[src/rtl/uart_pkg.sv]
// uart_pkg: shared FIFO defaults and read-mode constants
package uart_pkg;
  localparam int DEF_DATA_W = 8;
  localparam int DEF_ADDR_W = 4;
  localparam int FWFT_REG   = 0;
  localparam int FWFT_FALL  = 1;
endpackage

[src/rtl/fifo_ram.sv]
// fifo_ram: single write port, asynchronous read port storage array
module fifo_ram
  import uart_pkg::*;
#(
  parameter int DATA_W = DEF_DATA_W,
  parameter int ADDR_W = DEF_ADDR_W
) (
  input  logic              clk,
  input  logic              we,
  input  logic [ADDR_W-1:0] wa,
  input  logic [DATA_W-1:0] wd,
  input  logic [ADDR_W-1:0] ra,
  output logic [DATA_W-1:0] q
);
  logic [DATA_W-1:0] mem [2**ADDR_W];
  // store the accepted write word; the array is never cleared
  always_ff @(posedge clk)
    if (we) mem[wa] <= wd;
  assign q = mem[ra];
endmodule

[src/rtl/param_fifo.sv]
// param_fifo: parameterized synchronous FIFO with registered flags and sticky error bits
module param_fifo
  import uart_pkg::*;
#(
  parameter int DATA_W   = DEF_DATA_W,
  parameter int ADDR_W   = DEF_ADDR_W,
  parameter int AF_LEVEL = (1 << ADDR_W) - 2,
  parameter int AE_LEVEL = 2,
  parameter int FWFT     = FWFT_REG
) (
  input  logic              clk,
  input  logic              rst,
  input  logic              wr,
  input  logic [DATA_W-1:0] w_data,
  input  logic              rd,
  output logic [DATA_W-1:0] r_data,
  output logic              empty,
  output logic              full,
  output logic              almost_empty,
  output logic              almost_full,
  output logic [ADDR_W:0]   count,
  output logic              overflow,
  output logic              underflow,
  input  logic              clr_err
);
  localparam logic [ADDR_W:0] FULL_CNT = {1'b1, {ADDR_W{1'b0}}};
  localparam logic [ADDR_W:0] AF_CNT   = AF_LEVEL[ADDR_W:0];
  localparam logic [ADDR_W:0] AE_CNT   = AE_LEVEL[ADDR_W:0];
  logic [ADDR_W-1:0] wr_ptr, rd_ptr;
  logic [DATA_W-1:0] head, r_q;
  logic              wr_ok, rd_ok;
  logic [ADDR_W:0]   cnt_n;
  // a write into a full FIFO only succeeds when a read frees a slot in the same cycle
  always_comb begin
    rd_ok = rd && !empty;
    wr_ok = wr && (!full || rd);
    cnt_n = count + (ADDR_W+1)'(wr_ok) - (ADDR_W+1)'(rd_ok);
  end
  fifo_ram #(.DATA_W(DATA_W), .ADDR_W(ADDR_W)) u_ram (
    .clk(clk),
    .we(wr_ok),
    .wa(wr_ptr),
    .wd(w_data),
    .ra(rd_ptr),
    .q(head)
  );
  // pointers, occupancy and flags, all derived from the post-edge count
  always_ff @(posedge clk)
    if (rst) begin
      wr_ptr       <= '0;
      rd_ptr       <= '0;
      count        <= '0;
      empty        <= 1'b1;
      full         <= 1'b0;
      almost_empty <= 1'b1;
      almost_full  <= 1'b0;
    end else begin
      wr_ptr       <= wr_ok ? wr_ptr + ADDR_W'(1) : wr_ptr;
      rd_ptr       <= rd_ok ? rd_ptr + ADDR_W'(1) : rd_ptr;
      count        <= cnt_n;
      empty        <= cnt_n == '0;
      full         <= cnt_n == FULL_CNT;
      almost_empty <= cnt_n <= AE_CNT;
      almost_full  <= cnt_n >= AF_CNT;
    end
  // sticky error bits; clr_err wins over a same-cycle set
  always_ff @(posedge clk)
    if (rst) begin
      overflow  <= 1'b0;
      underflow <= 1'b0;
    end else begin
      overflow  <= clr_err ? 1'b0 : overflow || (wr && full && !rd);
      underflow <= clr_err ? 1'b0 : underflow || (rd && empty);
    end
  // registered read data, loaded only when a read is accepted
  always_ff @(posedge clk)
    if (rst) r_q <= '0;
    else if (rd_ok) r_q <= head;
  assign r_data = (FWFT == FWFT_FALL) ? (empty ? '0 : head) : r_q;
endmodule

[config.mk]
export PLATFORM = ihp-sg13g2
export DESIGN_NAME = param_fifo
export DESIGN_NICKNAME = d
export VERILOG_FILES = /design/src/rtl/uart_pkg.sv /design/src/rtl/fifo_ram.sv /design/src/rtl/param_fifo.sv
export SDC_FILE = /design/constraint.sdc
export NUM_CORES = 1
export LEC_CHECK = 0
export BUFFER_PORTS_ARGS = -buffer_cell sg13g2_buf_4
export CORE_MARGIN = 17
export CORE_UTILIZATION = 49
export CTS_BUF_LIST = sg13g2_buf_4 sg13g2_buf_8
export CTS_CLUSTER_DIAMETER = 200
export DETAILED_ROUTE_END_ITERATION = 6
export PLACE_DENSITY_LB_ADDON = 0.08
export SETUP_SLACK_MARGIN = 0.3
export SYNTH_ARGS = -nofsm -noshare
export SYNTH_HDL_FRONTEND = slang
export SYNTH_SLANG_ARGS = --single-unit
[constraint.sdc]
create_clock -name clk -period 2.6 [get_ports clk]
set_input_delay 0.52 -clock clk [delete_from_list [all_inputs] [get_ports clk]]
set_output_delay 0.52 -clock clk [all_outputs]
set_load 0.05 [all_outputs]
# == Yosys cells after proc, flatten, opt, wreduce, memory -nomap -nowiden ==
# Memories as Yosys holds them, arrays and structs flattened. A register that Yosys moved wholly into a read port is not among the register bits.
# Index checks and enable logic that the tools add are counted.
# classes
addsub,4
magnitude_cmp,2
n_eq_ne,1
n_mux,2
n_reduce_logical,13
# op_table
op,n
"4-bit by 1-bit adder with 4-bit output, second input constant",2
5-bit by 1-bit adder with 5-bit output,1
"5-bit equality test, second input constant",1
"5-bit by 4-bit >= comparator with 1-bit output, second input constant",1
"5-bit by 2-bit <= comparator with 1-bit output, second input constant",1
1-bit logical AND,5
5-bit zero test,1
5-bit by 1-bit subtractor with 5-bit output,1
1-bit zero test,3
1-bit logical OR,3
1-bit two-way mux,2
2-bit OR reduction,1
# word_totals
regBits,19
ramBits,128
out_inout_bits,19
wordCells,32
mem_count,1
# mem_list
memory,depth,width,rd,rd_clocked_by_memory_dff,wr,line,text
u_ram.mem,16,8,1,1,1,fifo_ram.sv:15,logic [DATA_W-1:0] mem [2**ADDR_W];

# == Longest topological paths before layout ==
# Gate-level depths: netlist of the first run.
# logic_depth
word_depth,6
mapped_depth,8
ltp_nobuf,5

# == Hierarchy ==
# From an unflattened synthesis of the first run, not the netlist that was laid out.
# hier_totals
cells_unflattened,538
area_unflattened_um2,13542.0
# modules_own_cells
mod,instances,cells_each,area_per_inst_um2,seq_area_each_um2
fifo_ram,1,386,10922.1,6270.6
param_fifo,1,152,2620.0,1322.7

# == Least setup slack after synthesis of the first run ==
# OpenSTA, ideal clock, no wires.
# synth_timing
path_kind,in2reg
from,in rd
to,mem u_ram.mem[5][0] (netlist bit)
arrival_time_ps,1285
setup_slack_ps,1193
stages,8
path_cell_list,buf_16 nand2b_2 nand3_1 or2_1 buf_4 nor2_2 buf_8 mux2_1
# synth_between
elab_chain_cells,4
# synth_rtl
element,line,text
from (decl),param_fifo.sv:15,"input logic rd,"
1-bit logical OR,param_fifo.sv:36,wr_ok = wr && (!full || rd);
1-bit logical AND,param_fifo.sv:36,
1-bit two-way mux,fifo_ram.sv:18,if (we) mem[wa] <= wd;
1-bit two-way mux (not written as such),fifo_ram.sv:18,
to (decl),fifo_ram.sv:15,
# No other way between the ends.

==> results.toml, run 1 <==
[critical_path]
arrival_ns = 1.79
critPathMaxFanout = 8
r2r_end = "r_data[0]$_SDFFE_PP0P_"
crit_type = "reg2reg"
r2r-start = "rd_ptr[0]$_SDFFE_PP0P_"
r2r_setup_slack_ns = 0.99
cp.required_ns = 2.78
cp-start-kind = "register"
crit_path_end_kind = "register"
startpoint = "rd_ptr[0]$_SDFFE_PP0P_"
rr_worst_depth = 6

[outcome]
violations = "fanout limit"
outcome = "finished, violations left"

[clock_network]
tritoncts = "built"
cts_setup_buffers = 0
clk_path_buf_depth = 3
h-tree-depth = 5
cts.sinks = 155
clk_pin_slew_ns = 0.02
cts-root-buf = "buf_8"
cts.repair.resized = 0
holdBufCountCts = 0
cts_buffers = 49
worstSkewPairLatency_ns = 0.31

[route]
wl_mm = 22.69
metal2Wirelength_mm = 12.14
via_per_inst = 5.885
routed-wl-metal4_microns = 229
postRouteAntennaNets = 0
route.vias.total = 4484
drc = 0
wire_per_inst_microns = 29.78
initialDrtViolationCount = 185
wl_metal3_mm = 10.32
drt_pass1_iterations = 4

[floorplan]
initial_core_util = 0.5031
die_h_microns = 200.2
dieArea_sq_mm = 0.04010
ios = 32
rows = 43
core_area_sq_mm = 0.02692
die_w_microns = 200.2
n_tap_cell = 0

[final_layout]
area_growth_pct = 17.03
multi_input_area_sq_mm = 0.005111
most-common-layout-cells = "dfrbpq_1 (155), tiehi (155), mux2_1 (129), buf_8 (49), buf_1 (45)"
drive_gt1_frac = 0.1273
antenna-diode-count = 0
fill_cells = 1336
regArea_sq_mm = 0.007593
fin_nets = 772

[sta]
rsz0062_at_grt = "no"
hold_viol_final = 0
finalSetupTns_ns = 0
slew_viol_final = 0
setup_viol = 0
tightest_slew_ns = 0.5855
finClkSkew_ns = 0.005976
drv_fanout = 1
slew_headroom = 0.7665
fin_ws_ns = 0.9924
period_share = 0.6183
layout_min_cycle_time_ns = 1.608
clock.fmax_ghz = 0.6220

[place]
port_buffers = 31
place_hpwl_mm = 16.01
routabilityCongestion = 0.4607
pre_cts_slack_ns = 0.7025

[hold_path]
holdPathEnd = "overflow$_SDFF_PP0_"
hold_start = "overflow$_SDFF_PP0_"
hp-class = "reg2reg"
hold_depth = 2

[global_routing]
antenna_found_initial = 0
grt_max_degree = 17
overflow = 0
grt_pass1_vias = 4960
grt_first_pass_wirelength_mm = 35.42
grt_use_total = 0.07965

[power]
power_density_mw_per_mm2 = 436.1
ir_drop_v = 0.007150
total_leakage_power_nw = 793.6

[synthesis]
synth.top_cell.area_share = 0.5607
ys_types = 39
synth_cells = 535
yosysTopAreaCell = "dfrbpq_1"
avgSynthCellArea_sq_um = 25.31
synth-main-ff-cell = "dfrbpq_1"
yosysSeqAreaShare = 0.5607
ys_seq_elements = 155
synth_area_sq_mm = 0.01354
synth.area.top_cells = "dfrbpq_1 (56%), mux2_1 (17%), mux4_1 (9.0%)"
ys_warn_count = 1

[flow_run]
cap_viol_max_count = 0
-- layer usage --
metal | global-route usage | vias up | share of wire
Metal5 | 0 | - | 0.00013
Metal4 | 0 | 2 | 0.010
Metal3 | 0.1310 | 52 | 0.45
Metal2 | 0.1941 | 2059 | 0.53
Metal1 | - | 2371 | -
-- kinds of logic (layout without fill, tap and decap cells) --
| kind of cell | after synthesis | after routing | share of synthesized area |
|---|---|---|---|
| other | 1 | 155 | 0.0005359 |
| and+or+nand+nor | 89 | 89 | 0.06244 |
| AOI/OAI and AO/OA | 51 | 51 | 0.03841 |
| buffers and inverters | 66 | 139 | 0.06136 |
| DFF | 155 | 155 | 0.5607 |
| xor gates and xnor gates | 10 | 10 | 0.01072 |
| muxes | 163 | 163 | 0.2658 |
-- layout make-up --
type                    count  area share
flip-flops and latches    155      0.4791
multi-input cells         313      0.3225
clock buffers              49     0.07292
tie cells                 155     0.07098
repair buffers             79     0.05072
inverters                   6    0.002061
clock inverters             5    0.001717
-- critical path, cell delays in order (launching register included) --
cell	delay, ns
dfrbpq_1	0.39
buf_1	0.38
mux4_1	0.31
a22oi_1	0.18
a21oi_1	0.11
a21oi_1	0.08
nor2_1	0.04
-- power breakdown --
| part | switching (mW) | internal (mW) |
|---|---|---|
| Combinational | 0.451 | 0.564 |
| Clock | 0.741 | 1.38 |
| Sequential | 0.138 | 3.63 |
| Total | 1.33 | 5.58 |
-- flip-flops by register name, indices dropped and copies added, names as in the netlist --
signal,cells
u_ram.mem,128
r_data,8
almost_empty,1
underflow,1
rd_ptr,4
empty,1
full,1
count,5
overflow,1
wr_ptr,4
almost_full,1
-- cells in the mapped netlist (3+ instances only) --
cell type and number:
inv_1 6, dfrbpq_1 155, mux2_1 129, nand4_1 5
nor2b_1 6, a21o_1 3, xor2_1 4, o21ai_1 4
nor2_2 3, nor2_1 29, a22oi_1 17, nand2b_1 5
mux4_1 32, buf_2 9, or2_1 3, nor3_2 3
buf_8 14, xnor2_1 6, a21oi_1 24, nand2_1 8
and3_1 5, buf_1 25, nand3_1 4, buf_4 11
and2_1 7
-- stage by stage --
step / utilization / std cells / instance area (sq um) / total power [mW] / hold slack [ns]
final: 0.5888 / 762 / 15850 / 6.912 / 0.2937
after floorplan: - / 689 / 14660 / 4.618 / 0.2985
after global routing: 0.5888 / 762 / 15850 / 7.142 / 0.3194
after CTS: 0.5888 / 762 / 15850 / 6.941 / 0.2960
after global placement: 0.5449 / 708 / 14670 / 4.796 / 0.2792
after detailed placement: 0.5449 / 708 / 14670 / 4.818 / 0.2890
-- worst max path at each step --
stage	endpoint	slack, ns	cells past startpoint
6_report	r_data[0]$_SDFFE_PP0P_	0.99	6
5_1_grt	r_data[4]$_SDFFE_PP0P_	0.90	6
4_1_cts	r_data[4]$_SDFFE_PP0P_	1.0	6
3_5_place_dp	u_ram.mem[6][5]$_DFFE_PP_	0.70	5
3_3_place_gp	u_ram.mem[6][6]$_DFFE_PP_	0.72	5
2_1_floorplan	u_ram.mem[5][0]$_DFFE_PP_	1.19	8
No activity file was read; power rests on OpenSTA's default activity.
==> run 2, diff against run 1 <==
Clock period 2.6 ns to 1.3 ns, I/O delays scaled along.
==> run 2 against run 1 <==
  * The flow still finishes with violations (fanout limit)
  * Hold slack got worse by 0.20 ns
  * Clock-buffer cell count unchanged
  * Maximum frequency increased by 39%
  * Non-clock buffer count increased by 65
  * First-iteration DRC count increased by 22%
  * Sequential power increased by 100%
  * Largest cell class unchanged
  * Largest power group unchanged
==> results.toml, run 2 (same netlist as run 1, synthesis figures left out) <==
[outcome]
outcome = "finished, violations left"
violations = "fanout limit"

[critical_path]
crit_path_end_kind = "register"
critPathMaxFanout = 8
cp.required_ns = 1.48
cp-start-kind = "register"
r2r-start = "full$_SDFF_PP0_"
arrival_ns = 1.34
r2r_end = "u_ram.mem[8][0]$_DFFE_PP_"
rr_worst_depth = 8
crit_type = "reg2reg"
r2r_setup_slack_ns = 0.15

[clock_network]
cts_buffers = 49
tritoncts = "built"
clk_path_buf_depth = 3
holdBufCountCts = 0
clk_pin_slew_ns = 0.03
cts.sinks = 155
h-tree-depth = 5
worstSkewPairLatency_ns = 0.31
cts-root-buf = "buf_8"

[global_routing]
overflow = 0
antenna_found_initial = 0
grt_use_total = 0.08100
grt_first_pass_wirelength_mm = 36.63
grt_pass1_vias = 5219
grt_max_degree = 17

[route]
via_per_inst = 5.860
drt_pass1_iterations = 4
route.vias.total = 4846
drc = 0
postRouteAntennaNets = 0
wl_mm = 23.77
initialDrtViolationCount = 226
wire_per_inst_microns = 28.74

[sta]
layout_min_cycle_time_ns = 1.153
fin_ws_ns = 0.1465
clock.fmax_ghz = 0.8669
timing.hold.ws_ns = 0.09121
slew_headroom = 0.9010
hold_viol_final = 0
drv_fanout = 1
tightest_slew_ns = 0.2482
period_share = 0.8873
finClkSkew_ns = 0.006648
finalSetupTns_ns = 0
setup_viol = 0
slew_viol_final = 0
rsz0062_at_grt = "yes"

[final_layout]
layout_commonest_cell = "tiehi"
drive_gt1_frac = 0.2116
most-common-layout-cells = "tiehi (155), dfrbpq_1 (148), mux2_1 (129), buf_8 (80), buf_1 (60)"
antenna-diode-count = 0
largest_reg_flops = 128
top_register = "u_ram.mem"
area_growth_pct = 26.57
fin_nets = 837
finalInstanceArea_sq_mm = 0.01714

[floorplan]
ios = 32
n_tap_cell = 0
core_area_sq_mm = 0.02692
initial_core_util = 0.5031
die_h_microns = 200.2
rows = 43
dieArea_sq_mm = 0.04010
die_w_microns = 200.2

[power]
total_leakage_power_nw = 738.4
ir_drop_v = 0.007265
power_density_mw_per_mm2 = 835.5

[hold_path]
hold_start = "clr_err"
holdPathEnd = "underflow$_SDFF_PP0_"
hold_depth = 2
hp-class = "in2reg"

[place]
pre_cts_slack_ns = -0.002283
place_hpwl_mm = 16.42
placed_cell_area_sq_mm = 0.01518
port_buffers = 31
routabilityCongestion = 0.4723

[flow_run]
cap_viol_max_count = 0
==> run 2: cell types whose count changed in the layout (fill, tap and decap cells not counted), sizes merged <==
| cell | delta |
|---|---|
| buf | +65 |
==> run 2: area by class of cell <==
class | count | area, sq um
Clock buffer | 49 | 1156
Clock inverter | 5 | 27.22
Fill cell | 1278 | 9776
Inverter | 6 | 32.66
Multi-Input combinational cell | 313 | 5202
Sequential cell | 155 | 7606
Tie cell | 155 | 1125
Timing Repair Buffer | 144 | 1992
==> run 2: routing by layer <==
metal / wire length (microns) / up-vias / global-route usage
Metal1: - / 2506 / -
Metal2: 12890 / 2258 / 0.2020
Metal3: 10380 / 82 / 0.1291
Metal4: 492 / 0 / 0.0005563
Metal5: 0 / - / 0
==> run 2: worst max path at each step <==
stage	endpoint	startpoint	slack (ns)
2_1_floorplan	almost_empty$_SDFF_PP1_	empty$_SDFF_PP1_	0.13
3_3_place_gp	empty$_SDFF_PP1_	wr	0.03
3_5_place_dp	empty$_SDFF_PP1_	wr	-0.002
4_1_cts	r_data[6]$_SDFFE_PP0P_	rd_ptr[0]$_SDFFE_PP0P_	0.16
5_1_grt	u_ram.mem[14][5]$_DFFE_PP_	full$_SDFF_PP0_	0.08
6_report	u_ram.mem[8][0]$_DFFE_PP_	full$_SDFF_PP0_	0.15
==> run 2: repair_timing <==
action | in CTS | in global routing
gates resized for setup | 32 | 30
pin swaps | 24 | 27
setup endpoints to repair | 138 | 154
endpoints found under the hold margin | 0 | 0
setup buffers | 27 | 17
==> run 2: critical path: stages (launching register included) <==
cell,delay [ns]
dfrbpq_2,0.19
nand2b_2,0.05
buf_1,0.09
nand2_2,0.06
nor3_2,0.18
buf_1,0.12
nand2b_1,0.09
buf_8,0.12
mux2_1,0.13
==> run 2: metrics by stage <==
step	util	power, mW	std cells
after floorplan	-	9.270	689
after global placement	0.5641	9.690	729
after detailed placement	0.5641	9.730	729
after CTS	0.6239	14.16	810
after global routing	0.6368	14.80	827
final	0.6368	14.32	827
==> run 2: power breakdown <==
| part | switching [mW] | internal (mW) |
|---|---|---|
| sequential | 0.251 | 7.28 |
| clock | 1.44 | 2.77 |
| combinational | 1.05 | 1.53 |
| total | 2.75 | 11.6 |
==> run 3, diff against run 2 <==
Settings changed: SETUP_SLACK_MARGIN 0.3 to not set.
==> run 3 against run 2 <==
  * Via count decreased by 7.7%
  * Register-to-register slack worse by 0.07 ns
  * The flow still finishes with violations (fanout limit)
  * Utilization is 2.6 points lower
  * Critical path type unchanged
==> results.toml, run 3 (same netlist as run 1, synthesis figures left out) <==
[sta]
hold_viol_final = 0
finalSetupTns_ns = 0
finClkSkew_ns = 0.004638
clock.fmax_ghz = 0.8161
timing.hold.ws_ns = 0.08994
tightest_slew_ns = 0.2575
rsz0062_at_grt = "no"
setup_viol = 0
slew_headroom = 0.8973
drv_fanout = 1
slew_viol_final = 0
layout_min_cycle_time_ns = 1.225
period_share = 0.9426

[clock_network]
cts_buffers = 49
clk_path_buf_depth = 3
clk_pin_slew_ns = 0.03
tritoncts = "built"
h-tree-depth = 5
cts.sinks = 155
cts-root-buf = "buf_8"
holdBufCountCts = 0
worstSkewPairLatency_ns = 0.31

[floorplan]
die_w_microns = 200.2
rows = 43
n_tap_cell = 0
dieArea_sq_mm = 0.04010
initial_core_util = 0.5031
die_h_microns = 200.2
core_area_sq_mm = 0.02692
ios = 32

[global_routing]
grt_first_pass_wirelength_mm = 35.40
overflow = 0
grt_max_degree = 17
grt_pass1_vias = 5091
grt_use_total = 0.07904
antenna_found_initial = 0

[critical_path]
crit_path_end_kind = "register"
crit_type = "reg2reg"
cp-start-kind = "register"
critPathMaxFanout = 8
worst-path-buf-inv = 2
cpLargestDelayFamily = "compound AO/OA/AOI/OAI gates"
max_stage_delay_ns = 0.23
cp_slowest_cell = "mux4_1"
arrival_ns = 1.40
cp.required_ns = 1.48
crit_top_cell = "a21oi_1"
crit_chain = "buf_8 > buf_16 > mux4_1 > a22oi_1 > a21oi_1 > a21oi_1 > nor2_1"

[place]
port_buffers = 31
routabilityCongestion = 0.4645
place_hpwl_mm = 16.60

[outcome]
violations = "fanout limit"
outcome = "finished, violations left"

[power]
p_comb_frac = 0.157
p_int_mw = 11.28
clockPowerShare = 0.303
swShare = 0.1893
total_leakage_power_nw = 767.8
power_density_mw_per_mm2 = 846.4
fin_total_pwr_mw = 13.91
ir_drop_v = 0.01015
switchingPower_mw = 2.633
p_seq_frac = 0.540

[final_layout]
fill_cells = 1318
most-common-layout-cells = "dfrbpq_1 (155), tiehi (155), mux2_1 (129), buf_8 (66), buf_1 (40)"
largest_reg_flops = 128
fin_nets = 801
drive_gt1_frac = 0.1656
antenna-diode-count = 0
regArea_sq_mm = 0.007593
area_growth_pct = 21.37
multi_input_area_sq_mm = 0.005111
top_register = "u_ram.mem"

[route]
initialDrtViolationCount = 167
postRouteAntennaNets = 0
wl_mm = 22.60
drt_pass1_iterations = 4
wire_per_inst_microns = 28.57
drc = 0
route.vias.total = 4472
via_per_inst = 5.654

[hold_path]
hp-class = "in2reg"

[flow_run]
cap_viol_max_count = 0
==> run 3: cell count changes in the layout (fill, tap and decap cells not counted), moves of 3 or more <==
cell,before,now
buf_16,5,1
nor2_1,22,29
a21oi_1,16,24
dfrbpq_1,148,155
buf_8,80,66
a21oi_2,9,1
nor2b_2,4,1
buf_1,60,40
dfrbpq_2,7,0
nor2b_1,3,6
buf_2,18,13
buf_4,30,37
nor2_2,10,3
==> run 3: through the flow <==
step,area [sq um],instances,utilization,setup slack [ns]
global route,16440,791,0.6107,0.005679
detailed placement,15250,737,0.5665,-0.01153
CTS,16430,791,0.6104,0.06300
finish,16440,791,0.6107,0.07467
global placement,15250,737,0.5665,0.003589
floorplan,14660,689,-,0.01828
==> run 3: cell type report <==
cell class / count / share of cell area
clock buffers: 49 / 0.07032
clock inverters: 5 / 0.001656
inverters: 6 / 0.001987
multi-input cells: 313 / 0.3110
flip-flops and latches: 155 / 0.4620
tie cells: 155 / 0.06844
repair buffers: 108 / 0.08467
==> run 3: what timing repair did <==
item                                    4_1_cts  5_1_grt
gates resized for setup                       0        1
endpoints found under the setup margin        0        1
endpoints found under the hold margin         0        0
setup buffers                                 0        0
==> run 3: power by group through the flow <==
stage                     clock [mW]  sequential, mW  combinational (mW)
after floorplan                    0            7.66                1.58
after global placement             0            7.56                2.16
after detailed placement           0            7.57                2.19
after CTS                       4.26            7.52                2.20
after global routing            4.50            7.56                2.35
final                           4.22            7.51                2.19
==> run 3: worst paths after layout <==
path	from	endpoint	slack [ns]	cells past startpoint
min reg2reg	underflow$_SDFF_PP0_	underflow$_SDFF_PP0_	0.29	2
max	rd_ptr[0]$_SDFFE_PP0P_	r_data[3]$_SDFFE_PP0P_	0.07	7
max reg2reg	rd_ptr[0]$_SDFFE_PP0P_	r_data[3]$_SDFFE_PP0P_	0.07	7
min	clr_err	underflow$_SDFF_PP0_	0.09	2
==> run 3: layer usage <==
layer	wire length, microns	vias to the layer above	track usage
Metal2	12020	1993	0.1881
Metal1	-	2442	-
Metal3	10360	35	0.1328
Metal4	218	2	0.0008901
Metal5	5	-	0
